File: config.mk
export PLATFORM = ihp-sg13g2
export DESIGN_NAME = uart_tx_param
export DESIGN_NICKNAME = d
export VERILOG_FILES = /design/src/rtl/uart_tx_param.sv
export SDC_FILE = /design/constraint.sdc
export NUM_CORES = 1
export LEC_CHECK = 0
export ABC_AREA = 1
export BUFFER_PORTS_ARGS = -buffer_cell sg13g2_buf_4
export CORE_MARGIN = 18
export CORE_UTILIZATION = 42
export DETAILED_ROUTE_END_ITERATION = 16
export SETUP_SLACK_MARGIN = 0.2
export SLEW_MARGIN = 15
export SYNTH_ARGS = -nofsm -noshare
export SYNTH_HDL_FRONTEND = slang
export SYNTH_SLANG_ARGS = --single-unit
export TNS_END_PERCENT = 10
File: constraint.sdc
create_clock -name clk_50M -period 2.1 [get_ports clk_50M]
set_input_delay 0.42 -clock clk_50M [delete_from_list [all_inputs] [get_ports clk_50M]]
set_output_delay 0.42 -clock clk_50M [all_outputs]
set_load 0.01 [all_outputs]
File: src/rtl/uart_tx_param.sv
// Parametrised UART transmitter: valid/ready input FIFO feeding a start/data/parity/stop
// serialiser with a registered, glitch-free TXD line.
module uart_tx_param #(
  parameter int CLK_HZ     = 50000000,
  parameter int BAUD       = 9600,
  parameter int DATA_BITS  = 8,
  parameter int PARITY     = 0,
  parameter int STOP_BITS  = 1,
  parameter int FIFO_DEPTH = 4
) (
  input  logic                          clk_50M,
  input  logic                          rst_n,
  input  logic                          tx_valid,
  input  logic [DATA_BITS-1:0]          tx_data,
  output logic                          tx_ready,
  output logic                          uart_txd,
  output logic                          busy,
  output logic [$clog2(FIFO_DEPTH):0]   fifo_count,
  output logic                          baud_tick
);

  localparam int DIV   = (CLK_HZ + BAUD / 2) / BAUD;
  localparam int CNT_W = (DIV > 1) ? $clog2(DIV) : 1;
  localparam int AW    = $clog2(FIFO_DEPTH);
  localparam int CW    = AW + 1;

  localparam logic [CNT_W-1:0] CNT_LAST  = CNT_W'(DIV - 1);
  localparam logic [3:0]       DATA_LAST = 4'(DATA_BITS - 1);
  localparam logic [3:0]       STOP_LAST = 4'(STOP_BITS - 1);
  localparam logic [CW-1:0]    FIFO_FULL = CW'(FIFO_DEPTH);

  typedef enum logic [2:0] {IDLE, START, DATA, PAR, STOP} state_t;

  state_t               state;
  logic [CNT_W-1:0]     baud_cnt;
  logic [3:0]           bit_cnt;
  logic [DATA_BITS-1:0] shreg;
  logic                 par_bit;
  logic                 line_bit;

  logic [DATA_BITS-1:0] mem [FIFO_DEPTH];
  logic [AW-1:0]        wr_ptr;
  logic [AW-1:0]        rd_ptr;
  logic [DATA_BITS-1:0] fifo_head;
  logic                 push;
  logic                 pop;
  logic                 stop_done;

  function automatic logic calc_parity(input logic [DATA_BITS-1:0] w);
    return (PARITY == 1) ? ~(^w) : (^w);
  endfunction

  assign tx_ready  = (fifo_count != FIFO_FULL);
  assign push      = tx_valid && tx_ready;
  assign fifo_head = mem[rd_ptr];
  assign baud_tick = (state != IDLE) && (baud_cnt == CNT_LAST);
  assign stop_done = (state == STOP) && baud_tick && (bit_cnt == STOP_LAST);
  // Pop from IDLE, or on the last stop-bit edge so the next frame starts with no gap.
  assign pop       = (fifo_count != '0) && ((state == IDLE) || stop_done);
  assign busy      = (state != IDLE) || (fifo_count != '0);

  always_ff @(posedge clk_50M or negedge rst_n) begin
    if (!rst_n) begin
      wr_ptr     <= '0;
      rd_ptr     <= '0;
      fifo_count <= '0;
    end else begin
      if (push) wr_ptr <= wr_ptr + AW'(1);
      if (pop)  rd_ptr <= rd_ptr + AW'(1);
      case ({push, pop})
        2'b10:   fifo_count <= fifo_count + CW'(1);
        2'b01:   fifo_count <= fifo_count - CW'(1);
        default: fifo_count <= fifo_count;
      endcase
    end
  end

  always_ff @(posedge clk_50M) begin
    if (push) mem[wr_ptr] <= tx_data;
  end

  // Word and its parity are captured at pop so later FIFO traffic cannot disturb the frame.
  always_ff @(posedge clk_50M) begin
    if (pop) begin
      shreg   <= fifo_head;
      par_bit <= calc_parity(fifo_head);
    end else if ((state == DATA) && baud_tick) begin
      shreg   <= shreg >> 1;
    end
  end

  always_comb begin
    line_bit = 1'b1;
    case (state)
      IDLE:    line_bit = 1'b1;
      START:   line_bit = 1'b0;
      DATA:    line_bit = shreg[0];
      PAR:     line_bit = par_bit;
      STOP:    line_bit = 1'b1;
      default: line_bit = 1'b1;
    endcase
  end

  always_ff @(posedge clk_50M or negedge rst_n) begin
    if (!rst_n) begin
      state    <= IDLE;
      baud_cnt <= '0;
      bit_cnt  <= '0;
      uart_txd <= 1'b1;
    end else begin
      uart_txd <= line_bit;

      if ((state == IDLE) || baud_tick) baud_cnt <= '0;
      else                              baud_cnt <= baud_cnt + CNT_W'(1);

      case (state)
        IDLE: begin
          if (pop) begin
            state   <= START;
            bit_cnt <= '0;
          end
        end
        START: begin
          if (baud_tick) begin
            state   <= DATA;
            bit_cnt <= '0;
          end
        end
        DATA: begin
          if (baud_tick) begin
            if (bit_cnt == DATA_LAST) begin
              bit_cnt <= '0;
              state   <= (PARITY != 0) ? PAR : STOP;
            end else begin
              bit_cnt <= bit_cnt + 4'd1;
            end
          end
        end
        PAR: begin
          if (baud_tick) begin
            state   <= STOP;
            bit_cnt <= '0;
          end
        end
        STOP: begin
          if (baud_tick) begin
            if (bit_cnt == STOP_LAST) begin
              bit_cnt <= '0;
              state   <= pop ? START : IDLE;
            end else begin
              bit_cnt <= bit_cnt + 4'd1;
            end
          end
        end
        default: begin
          state   <= IDLE;
          bit_cnt <= '0;
        end
      endcase
    end
  end

endmodule

==> results of run 1 <==
==> worst max-delay path by stage <==
stage | end | slack, ns
finish | busy | 0.49
global route | busy | 0.33
CTS | baud_tick | 0.46
detailed placement | mem[2][7]$_DFFE_PP_ | 0.55
global placement | mem[0][7]$_DFFE_PP_ | 0.59
floorplan | baud_cnt[12]$_DFF_PN0_ | 0.91
==> worst max-delay path: stages, from the launching register on <==
cell and delay, ns:
dfrbpq_1 0.18, inv_1 0.08, nand2b_1 0.13, nor2_1 0.16, nand2_1 0.19, buf_4 0.13
==> metal layers <==
layer   routed length [um]  vias up
Metal1                   -     1504
Metal3                4360       17
Metal4                 125        0
Metal5                   0        -
Metal2                5050     1193
==> final cells by class <==
type                    instances  area, um^2  share of cell area (%)
clock inverters                11        59.9                   0.832
flip-flops and latches         69        3380                    47.0
tie cells                      41         298                    4.13
multi-input cells             282        2430                    33.8
repair buffers                 39         406                    5.65
clock buffers                  17         392                    5.44
inverters                      42         229                    3.18
==> cell usage after synthesis <==
master	count	area, um^2
inv_1	42	229
buf_2	7	63.5
xnor2_1	11	160
nand2_1	102	740
nand2b_2	1	14.5
nor3_2	2	32.7
a22oi_1	2	21.7
nand2_2	3	32.7
a21o_1	1	12.7
nand3b_1	1	12.7
buf_1	6	43.5
nand3_1	31	281
nor4_1	1	10.9
xor2_1	2	29.0
nor2b_1	10	90.7
a21oi_1	15	136
nand2b_1	3	27.2
dfrbpq_1	69	3380
nor2b_2	1	12.7
nor2_1	34	247
tiehi	1	7.26
nor2_2	1	10.9
o21ai_1	43	390
nand4_1	5	54.4
buf_4	1	14.5
nor3_1	13	118
==> logic make-up after synthesis <==
| family | share of synthesized area, % |
|---|---|
| other | 0.118 |
| and+or+nand+nor | 27.3 |
| AOI/OAI and AO/OA | 9.08 |
| DFF | 54.8 |
| buffers and inverters | 5.67 |
| xor gates and xnor gates | 3.06 |
==> power groups by stage <==
stage,Combinational (W),Sequential [W],Clock [W]
after global placement,0.000623,0.00236,0
after global routing,0.000731,0.00237,0.00103
final,0.000638,0.00234,0.000963
after floorplan,0.000483,0.00232,0
after detailed placement,0.000638,0.00236,0
after CTS,0.000643,0.00234,0.000985
==> sequential cells by signal, summed over array words and instances, names as in the netlist <==
register    cells
mem            32
fifo_count      3
bit_cnt         4
shreg           8
par_bit         1
wr_ptr          2
rd_ptr          2
uart_txd        1
baud_cnt       13
state           3
==> stage by stage <==
step / cells / hold slack (ns)
3_3_place_gp: 473 / 0.269
6_report: 501 / 0.281
5_1_grt: 501 / 0.280
2_1_floorplan: 448 / 0.250
4_1_cts: 501 / 0.285
3_5_place_dp: 473 / 0.273
==> flow_metrics.tcl, run 1 <==
set metrics [dict create \
    rows 31 \
    insertedDiodeCount 0 \
    fin_ws_ns 0.485 \
    fin_crit_ns 1.61 \
    synth_cell_types 26 \
    grt_pass1_vias 2839 \
    ys_ff_latch 69 \
    required_ns 1.68 \
    r2r_end "state[0]$_DFFE_PN0P_" \
    grt_max_degree 17 \
    grt_use_metal2_pct 13.6 \
    violations "fanout limit" \
    grt_use_total_pct 5.66 \
    final_cell_area_um2 7200 \
    final_common_cell "nand2_1" \
    grt_overflow 0 \
    htree_num_levels 4 \
    use_metal3_pct 9.45 \
    reg2reg_from "baud_cnt[0]$_DFF_PN0_" \
    pwr_density_cell_nw_per_um2 547 \
    rsz0062_at_grt "no" \
    die-width_um 157 \
    yosysWarnings 1 \
    cts_buffer_depth 2 \
    p_int_w 0.00309 \
    syn_to_final_growth_pct 16.6 \
    dpl_worst_slack_ns 0.555 \
    cts_buffers 17 \
    start_util_pct 43.5 \
    slew_violations 0 \
    p_total_w 0.00394 \
    switchingPower_w 0.000847 \
    hp-class "reg2reg" \
    pwr-share-clk_pct 24.4 \
    final_cell_mix "nand2_1 (102), dfrbpq_1 (69), inv_1 (53)" \
    hold_violations 0 \
    clk_pin_slew_worst_paths_ns 0.03 \
    vias_per_cell 5.42 \
    slew_headroom_pct 88.3 \
    first_pass_iters 4 \
    nFillCells 847 \
    crit_type "reg2out" \
    min_path_cells 1 \
    startpoint_type "flop" \
    port_buffers 17 \
    drive_gt1_share_pct 8.38 \
    drv_fanout 1 \
    utilization_pct 50.8 \
    hp-start "par_bit$_DFFE_PP_" \
    num_vias 2714 \
    postCtsHoldBufs 0 \
    seq_power_share_pct 59.4 \
    drt_iter0_markers 106 \
    fin_nets 503 \
    cts-root-buf "buf_4" \
    endpoint_kind "output port" \
    clk_latency_ns 0.33 \
    ir_drop_uv 5280 \
    die_area_um2 24700 \
    core_area_um2 14200 \
    reg2reg_depth 9 \
    grtUsagemetal4_pct 0 \
    switching_share_pct 21.5 \
    arrival_ns 1.19 \
    avgSynthCellArea_um2 15.1 \
    rrSetupSlack_ns 0.63 \
    grt_pass1_wl_um 16000 \
    cts_setup_buffers 0 \
    ctsResizeCount 0 \
    dieHeight_um 157 \
    hpwl_um 7250 \
    combPwrFrac_pct 16.2 \
    taps 0 \
    clock_sinks 69 \
    hold_end "uart_txd$_DFF_PN1_" \
    setup_tns_ns 0 \
    cp_max_fo 4 \
    fmax_mhz 619 \
    worstMarginPinSlew_ns 0.293 \
    mappedNetlistArea_um2 6170 \
    max-cap-violations 0 \
    syn_inst 408 \
    avgRoutedWirePerCell_um 19.0 \
    synth.yosys.seq_area_share_pct 54.8 \
    ioPinCount 18 \
    setup_viol 0 \
    wl_um 9540 \
    startpoint "state[1]$_DFFE_PN0P_" \
    drc 0 \
    cts_tree "done" \
    gp_congestion 0.464 \
    status "complete, but fails checks" \
    antenna_found_initial 0 \
    p_leak_nw 463 \
    place_area_um2 6750 \
    fin_worst_skew_ns 0.00506 \
    top_usage_layer "Metal2" \
    postRouteAntennaNets 0 \
    fin_crit_sh_pct 76.9 \
]
Note: power is estimated with default switching activity, not from simulation.
==> run 2: changes to the inputs <==
==> constraint.sdc (replaced) <==
create_clock -name clk_50M -period 1.7 [get_ports clk_50M]
set_input_delay 0.34 -clock clk_50M [delete_from_list [all_inputs] [get_ports clk_50M]]
set_output_delay 0.34 -clock clk_50M [all_outputs]
set_load 0.01 [all_outputs]
==> run 2 against run 1 <==
Compared with the run above: the flow still finishes with violations (fanout limit); highest routed layer unchanged; worst setup slack got worse by 0.29 ns; die area unchanged; largest power group unchanged; wire length increased by 1.9%; clock power increased by 24%; sequential share of layout area decreased by 0.38 points; final cell count increased by 1.2%; via count increased by 0.70%; register-to-register slack got worse by 0.40 ns; critical endpoint is now baud_tick; combinational power increased by 28%; hold slack got worse by 0.065 ns; power increased by 24%.
==> flow_metrics.tcl, run 2 (synthesized netlist as in run 1, its figures left out) <==
set metrics [dict create \
    endpoint_kind "output port" \
    clk_pin_slew_worst_paths_ns 0.03 \
    slew_headroom_pct 86.5 \
    fin_cells 507 \
    postCtsHoldBufs 0 \
    switchingPower_w 0.00106 \
    fin_crit_ns 1.50 \
    pwr-share-clk_pct 24.3 \
    drv_fanout 1 \
    hpwl_um 7340 \
    htree_num_levels 4 \
    slew_violations 0 \
    hold_violations 0 \
    slowest_delay_ns 0.21 \
    setup_tns_ns 0 \
    fmax_mhz 667 \
    gp_congestion 0.463 \
    pwr_density_cell_nw_per_um2 674 \
    clk_latency_ns 0.33 \
    start_util_pct 43.5 \
    max-cap-violations 0 \
    grt_use_total_pct 5.71 \
    switching_share_pct 21.6 \
    crit_type "reg2out" \
    vias_per_cell 5.39 \
    reg2reg_from "fifo_count[0]$_DFFE_PN0P_" \
    cts-root-buf "buf_4" \
    metal2_length_um 5350 \
    wl_um 9720 \
    cp_max_fo 4 \
    cts_buffers 17 \
    clock_sinks 69 \
    num_vias 2733 \
    ir_drop_uv 9900 \
    rsz0062_at_grt "yes" \
    worstMarginPinSlew_ns 0.338 \
    cts_tree "done" \
    grt_pass1_vias 2795 \
    worstPathCellList "inv_1 -> nor2_1 -> nand4_1 -> nor3_1 -> nand2_2 -> inv_1 -> buf_4" \
    wl_metal4_um 152 \
    wl_metal3_um 4210 \
    reg_top3 "mem (32), baud_cnt (13), shreg (8)" \
    place_area_um2 6780 \
    cts_buffer_depth 2 \
    dieHeight_um 157 \
    fin_nets 509 \
    final_cell_mix "nand2_1 (101), dfrbpq_1 (69), inv_1 (53)" \
    final_common_cell "nand2_1" \
    combPwrFrac_pct 16.6 \
    port_buffers 17 \
    die_area_um2 24700 \
    slowest_stage "dfrbpq_1" \
    avgRoutedWirePerCell_um 19.2 \
    required_ns 1.36 \
    drc 0 \
    insertedDiodeCount 0 \
    p_leak_nw 463 \
    grt_pass1_wl_um 16100 \
    reg2reg_depth 7 \
    first_pass_iters 4 \
    core_area_um2 14200 \
    ioPinCount 18 \
    taps 0 \
    crit_top_cell "inv_1" \
    status "complete, but fails checks" \
    seq_power_share_pct 59.0 \
    fin_worst_skew_ns 0.00403 \
    final_cell_area_um2 7260 \
    fin_crit_sh_pct 88.2 \
    syn_to_final_growth_pct 17.6 \
    placed_cells 477 \
    violations "fanout limit" \
    largest_register_ffs 32 \
    top_register "mem" \
    arrival_ns 1.16 \
    rrSetupSlack_ns 0.23 \
    antenna_found_initial 0 \
    die-width_um 157 \
    p_int_w 0.00384 \
    postRouteAntennaNets 0 \
    setup_viol 0 \
    drt_iter0_markers 107 \
    r2r_end "mem[1][5]$_DFFE_PP_" \
    startpoint_type "flop" \
    rows 31 \
    grt_overflow 0 \
    drive_gt1_share_pct 9.07 \
    hp-class "in2async" \
    grt_max_degree 17 \
]
==> run 2: cell types whose count changed in the layout (fill, tap and decap cells not counted) <==
cell	change
buf_1	+3
buf_2	+2
buf_4	+1
nand2_1	-1
nand2_2	+1
==> run 2: final cells by class <==
class                      count  area [um^2]
clock inverter                11         59.9
clock buffer                  17          392
timing repair buffer          45          461
multi-input combinational    282         2440
tie                           41          298
inverter                      42          229
fill                         843         6920
sequential                    69         3380
==> run 2: per-stage QoR <==
step | utilization, % | hold WS (ns) | total power [W] | setup WS, ns
finish | 51.2 | 0.215 | 0.00489 | 0.200
global route | 51.2 | 0.196 | 0.00514 | 0.0357
floorplan | - | 0.250 | 0.00347 | 0.510
global placement | 47.8 | 0.274 | 0.00369 | 0.238
detailed placement | 47.8 | 0.281 | 0.00372 | 0.223
CTS | 51.0 | 0.205 | 0.00492 | 0.187
==> run 2: how the worst max path moves through the flow <==
stage / from / endpoint / slack, ns / depth (start not counted)
global route: fifo_count[0]$_DFFE_PN0P_ / mem[1][7]$_DFFE_PP_ / 0.04 / 7
CTS: baud_cnt[10]$_DFF_PN0_ / baud_tick / 0.19 / 7
finish: baud_cnt[10]$_DFF_PN0_ / baud_tick / 0.20 / 7
detailed placement: fifo_count[0]$_DFFE_PN0P_ / mem[0][5]$_DFFE_PP_ / 0.22 / 7
global placement: fifo_count[0]$_DFFE_PN0P_ / mem[1][5]$_DFFE_PP_ / 0.24 / 7
floorplan: baud_cnt[0]$_DFF_PN0_ / baud_cnt[12]$_DFF_PN0_ / 0.51 / 7
==> run 2: power by group through the flow <==
stage	clock [W]	sequential [W]	combinational (W)
floorplan	0	0.00287	0.000597
global placement	0	0.00291	0.000787
detailed placement	0	0.00291	0.000808
CTS	0.00122	0.00289	0.000813
global route	0.00128	0.00292	0.000939
finish	0.00119	0.00289	0.000814
==> run 2: routing by layer <==
metal	track usage, %	vias up	part of all wire, %
Metal5	0	-	0
Metal4	0	0	1.6
Metal3	9.29	21	43
Metal2	14.0	1200	55
Metal1	-	1512	-
==> run 2: what timing repair did <==
action / 4_1_cts / 5_1_grt
pin swaps: 0 / 1
setup buffers: 0 / 2
gates resized for setup: 1 / 0
setup endpoints to repair: 2 / 40
==> run 2: critical path, delay by kind of cell, from the launching register on <==
kind | cells | cell delay (ns)
buf+inv | 3 | 0.20
flops | 1 | 0.21
simple gates | 4 | 0.42
==> run 3: changes to the inputs <==
--- a/config.mk
+++ b/config.mk
@@ -8,8 +8,11 @@
 export ABC_AREA = 1
 export BUFFER_PORTS_ARGS = -buffer_cell sg13g2_buf_4
 export CORE_MARGIN = 18
-export CORE_UTILIZATION = 42
+export CORE_UTILIZATION = 60
+export CTS_BUF_LIST = sg13g2_buf_16
 export DETAILED_ROUTE_END_ITERATION = 16
+export GPL_TIMING_DRIVEN = 0
+export PLACE_DENSITY = 0.81
 export SETUP_SLACK_MARGIN = 0.2
 export SLEW_MARGIN = 15
 export SYNTH_ARGS = -nofsm -noshare
==> run 3 against run 2 <==
Compared with the run above: the run still ends with fanout limit unresolved; count of clock-buffer cells in the layout unchanged; global-route usage is 2.6 points higher; non-clock buffer count is 4 higher; clock skew grew 0.0015 ns; sequential share of layout area down 3.0 points; largest power group unchanged; worst setup slack improved by 0.085 ns; clock power rose by 70%; hold slack gained 0.072 ns; design area grew 7.0%; utilization grew 27 points; critical path type is now reg2reg; sequential cell count is the same.
==> flow_metrics.tcl, run 3 (synthesized netlist as in run 1, its figures left out) <==
set metrics [dict create \
    slew_headroom_pct 90.2 \
    arrival_ns 1.51 \
    hold_violations 0 \
    grt_max_degree 17 \
    clk_latency_ns 0.21 \
    syn_to_final_growth_pct 25.8 \
    min_path_cells 1 \
    cts_buffer_depth 2 \
    worstMarginPinSlew_ns 0.245 \
    seq_power_share_pct 49.9 \
    crit_type "reg2reg" \
    switchingPower_w 0.00121 \
    utilization_pct 78.4 \
    drc 0 \
    final_common_cell "nand2_1" \
    vias_per_cell 5.83 \
    cts_buffers 17 \
    gp_congestion 0.458 \
    final_cell_area_um2 7770 \
    reg2reg_from "rd_ptr[0]$_DFFE_PN0P_" \
    core_area_um2 9910 \
    reg_top3 "mem (32), baud_cnt (13), shreg (8)" \
    fin_crit_sh_pct 83.2 \
    wl_um 11000 \
    p_leak_nw 195 \
    num_vias 2977 \
    rows 26 \
    insertedDiodeCount 0 \
    fin_cells 511 \
    grt_overflow 0 \
    switching_share_pct 20.9 \
    clk_pin_slew_worst_paths_ns 0.02 \
    nFillCells 385 \
    setup_viol 0 \
    avgRoutedWirePerCell_um 21.6 \
    ioPinCount 18 \
    startpoint_type "flop" \
    first_pass_iters 4 \
    htree_num_levels 4 \
    final_cell_mix "nand2_1 (100), dfrbpq_1 (69), inv_1 (51)" \
    hold_ws_ns 0.287 \
    clock_sinks 69 \
    cp_max_fo 8 \
    combPwrFrac_pct 15.3 \
    die_area_um2 18900 \
    fmax_mhz 707 \
    hpwl_um 7860 \
    drv_fanout 1 \
    drive_gt1_share_pct 14.5 \
    grt_pass1_vias 2947 \
    placed_cells 481 \
    place_area_um2 6830 \
    endpoint_kind "flop" \
    startpoint "rd_ptr[0]$_DFFE_PN0P_" \
    max-cap-violations 0 \
    fin_crit_ns 1.41 \
    rrSetupSlack_ns 0.29 \
    cts_tree "done" \
    fin_nets 513 \
    p_int_w 0.00459 \
    pwr-share-clk_pct 34.8 \
    hp-class "reg2reg" \
    taps 0 \
    port_buffers 17 \
    die-width_um 137 \
    hold_end "baud_cnt[0]$_DFF_PN0_" \
    fin_worst_skew_ns 0.00550 \
    cts-root-buf "buf_16" \
    reg2reg_depth 13 \
    start_util_pct 62.3 \
    largest_register_ffs 32 \
    grt_use_total_pct 8.33 \
    r2r_end "par_bit$_DFFE_PP_" \
    pwr_density_cell_nw_per_um2 747 \
    drt_iter0_markers 206 \
    postRouteAntennaNets 0 \
    required_ns 1.79 \
    grt_pass1_wl_um 17900 \
    top_register "mem" \
    status "complete, but fails checks" \
    antenna_found_initial 0 \
    violations "fanout limit" \
    hp-start "baud_cnt[0]$_DFF_PN0_" \
    rsz0062_at_grt "yes" \
    ir_drop_uv 6740 \
    slew_violations 0 \
    dieHeight_um 137 \
]
run 3: cell count changes in the layout (fill, tap and decap cells not counted), sizes merged:
cell	before	now
buf	62	66
run 3: per-layer routing:
layer / vias up / global-route usage (%) / wire length (um)
Metal1: 1523 / - / -
Metal2: 1342 / 23.2 / 6220
Metal3: 112 / 11.3 / 4130
Metal4: 0 / 0.342 / 690
Metal5: - / 0 / 0
run 3: cell type report:
class	count	area, um^2	area share, %
sequential	69	3380	43.5
clock inverter	11	59.9	0.771
multi-input combinational	282	2460	31.7
clock buffer	17	771	9.93
inverter	42	236	3.04
tie	41	298	3.83
buffer	14	131	1.68
timing repair buffer	35	428	5.51
run 3: worst max-delay path by stage:
stage	end	slack, ns	depth (start not counted)
after global routing	shreg[2]$_DFFE_PP_	0.16	10
final	par_bit$_DFFE_PP_	0.29	13
after detailed placement	par_bit$_DFFE_PP_	-0.02	13
after CTS	par_bit$_DFFE_PP_	0.15	13
after floorplan	baud_cnt[12]$_DFF_PN0_	0.51	7
after global placement	mem[3][7]$_DFFE_PP_	0.31	9
run 3: worst max-delay path, cell delays in order, from the launching register on:
cell and delay [ns]:
dfrbpq_1 0.17, buf_4 0.10, buf_8 0.09, inv_4 0.04
buf_2 0.09, buf_4 0.10, nand2_1 0.05, nand3_1 0.11
nand2_2 0.07, xnor2_1 0.16, xor2_1 0.15, nand2_1 0.07
nand3_1 0.04, nand2_1 0.04
run 3: repair_timing:
action                                  4_1_cts  5_1_grt
hold endpoints to repair                      0        0
endpoints found under the setup margin       22       51
pin swaps                                     0        5
hold buffers                                  0        0
gates resized for setup                       8       20
setup buffers                                 0        2
run 3: power by group through the flow:
stage / clock [W] / sequential [W] / combinational (W)
final: 0.00202 / 0.00289 / 0.000887
after detailed placement: 0 / 0.00290 / 0.000843
after CTS: 0.00204 / 0.00289 / 0.000859
after floorplan: 0 / 0.00287 / 0.000597
after global routing: 0.00211 / 0.00292 / 0.000996
after global placement: 0 / 0.00289 / 0.000784
run 3: stage by stage:
stage	setup slack, ns	setup TNS, ns	total power [W]
floorplan	0.510	0	0.00347
global placement	0.305	0	0.00367
detailed placement	-0.0234	-0.0234	0.00374
CTS	0.148	0	0.00579
global route	0.162	0	0.00603
finish	0.285	0	0.00580
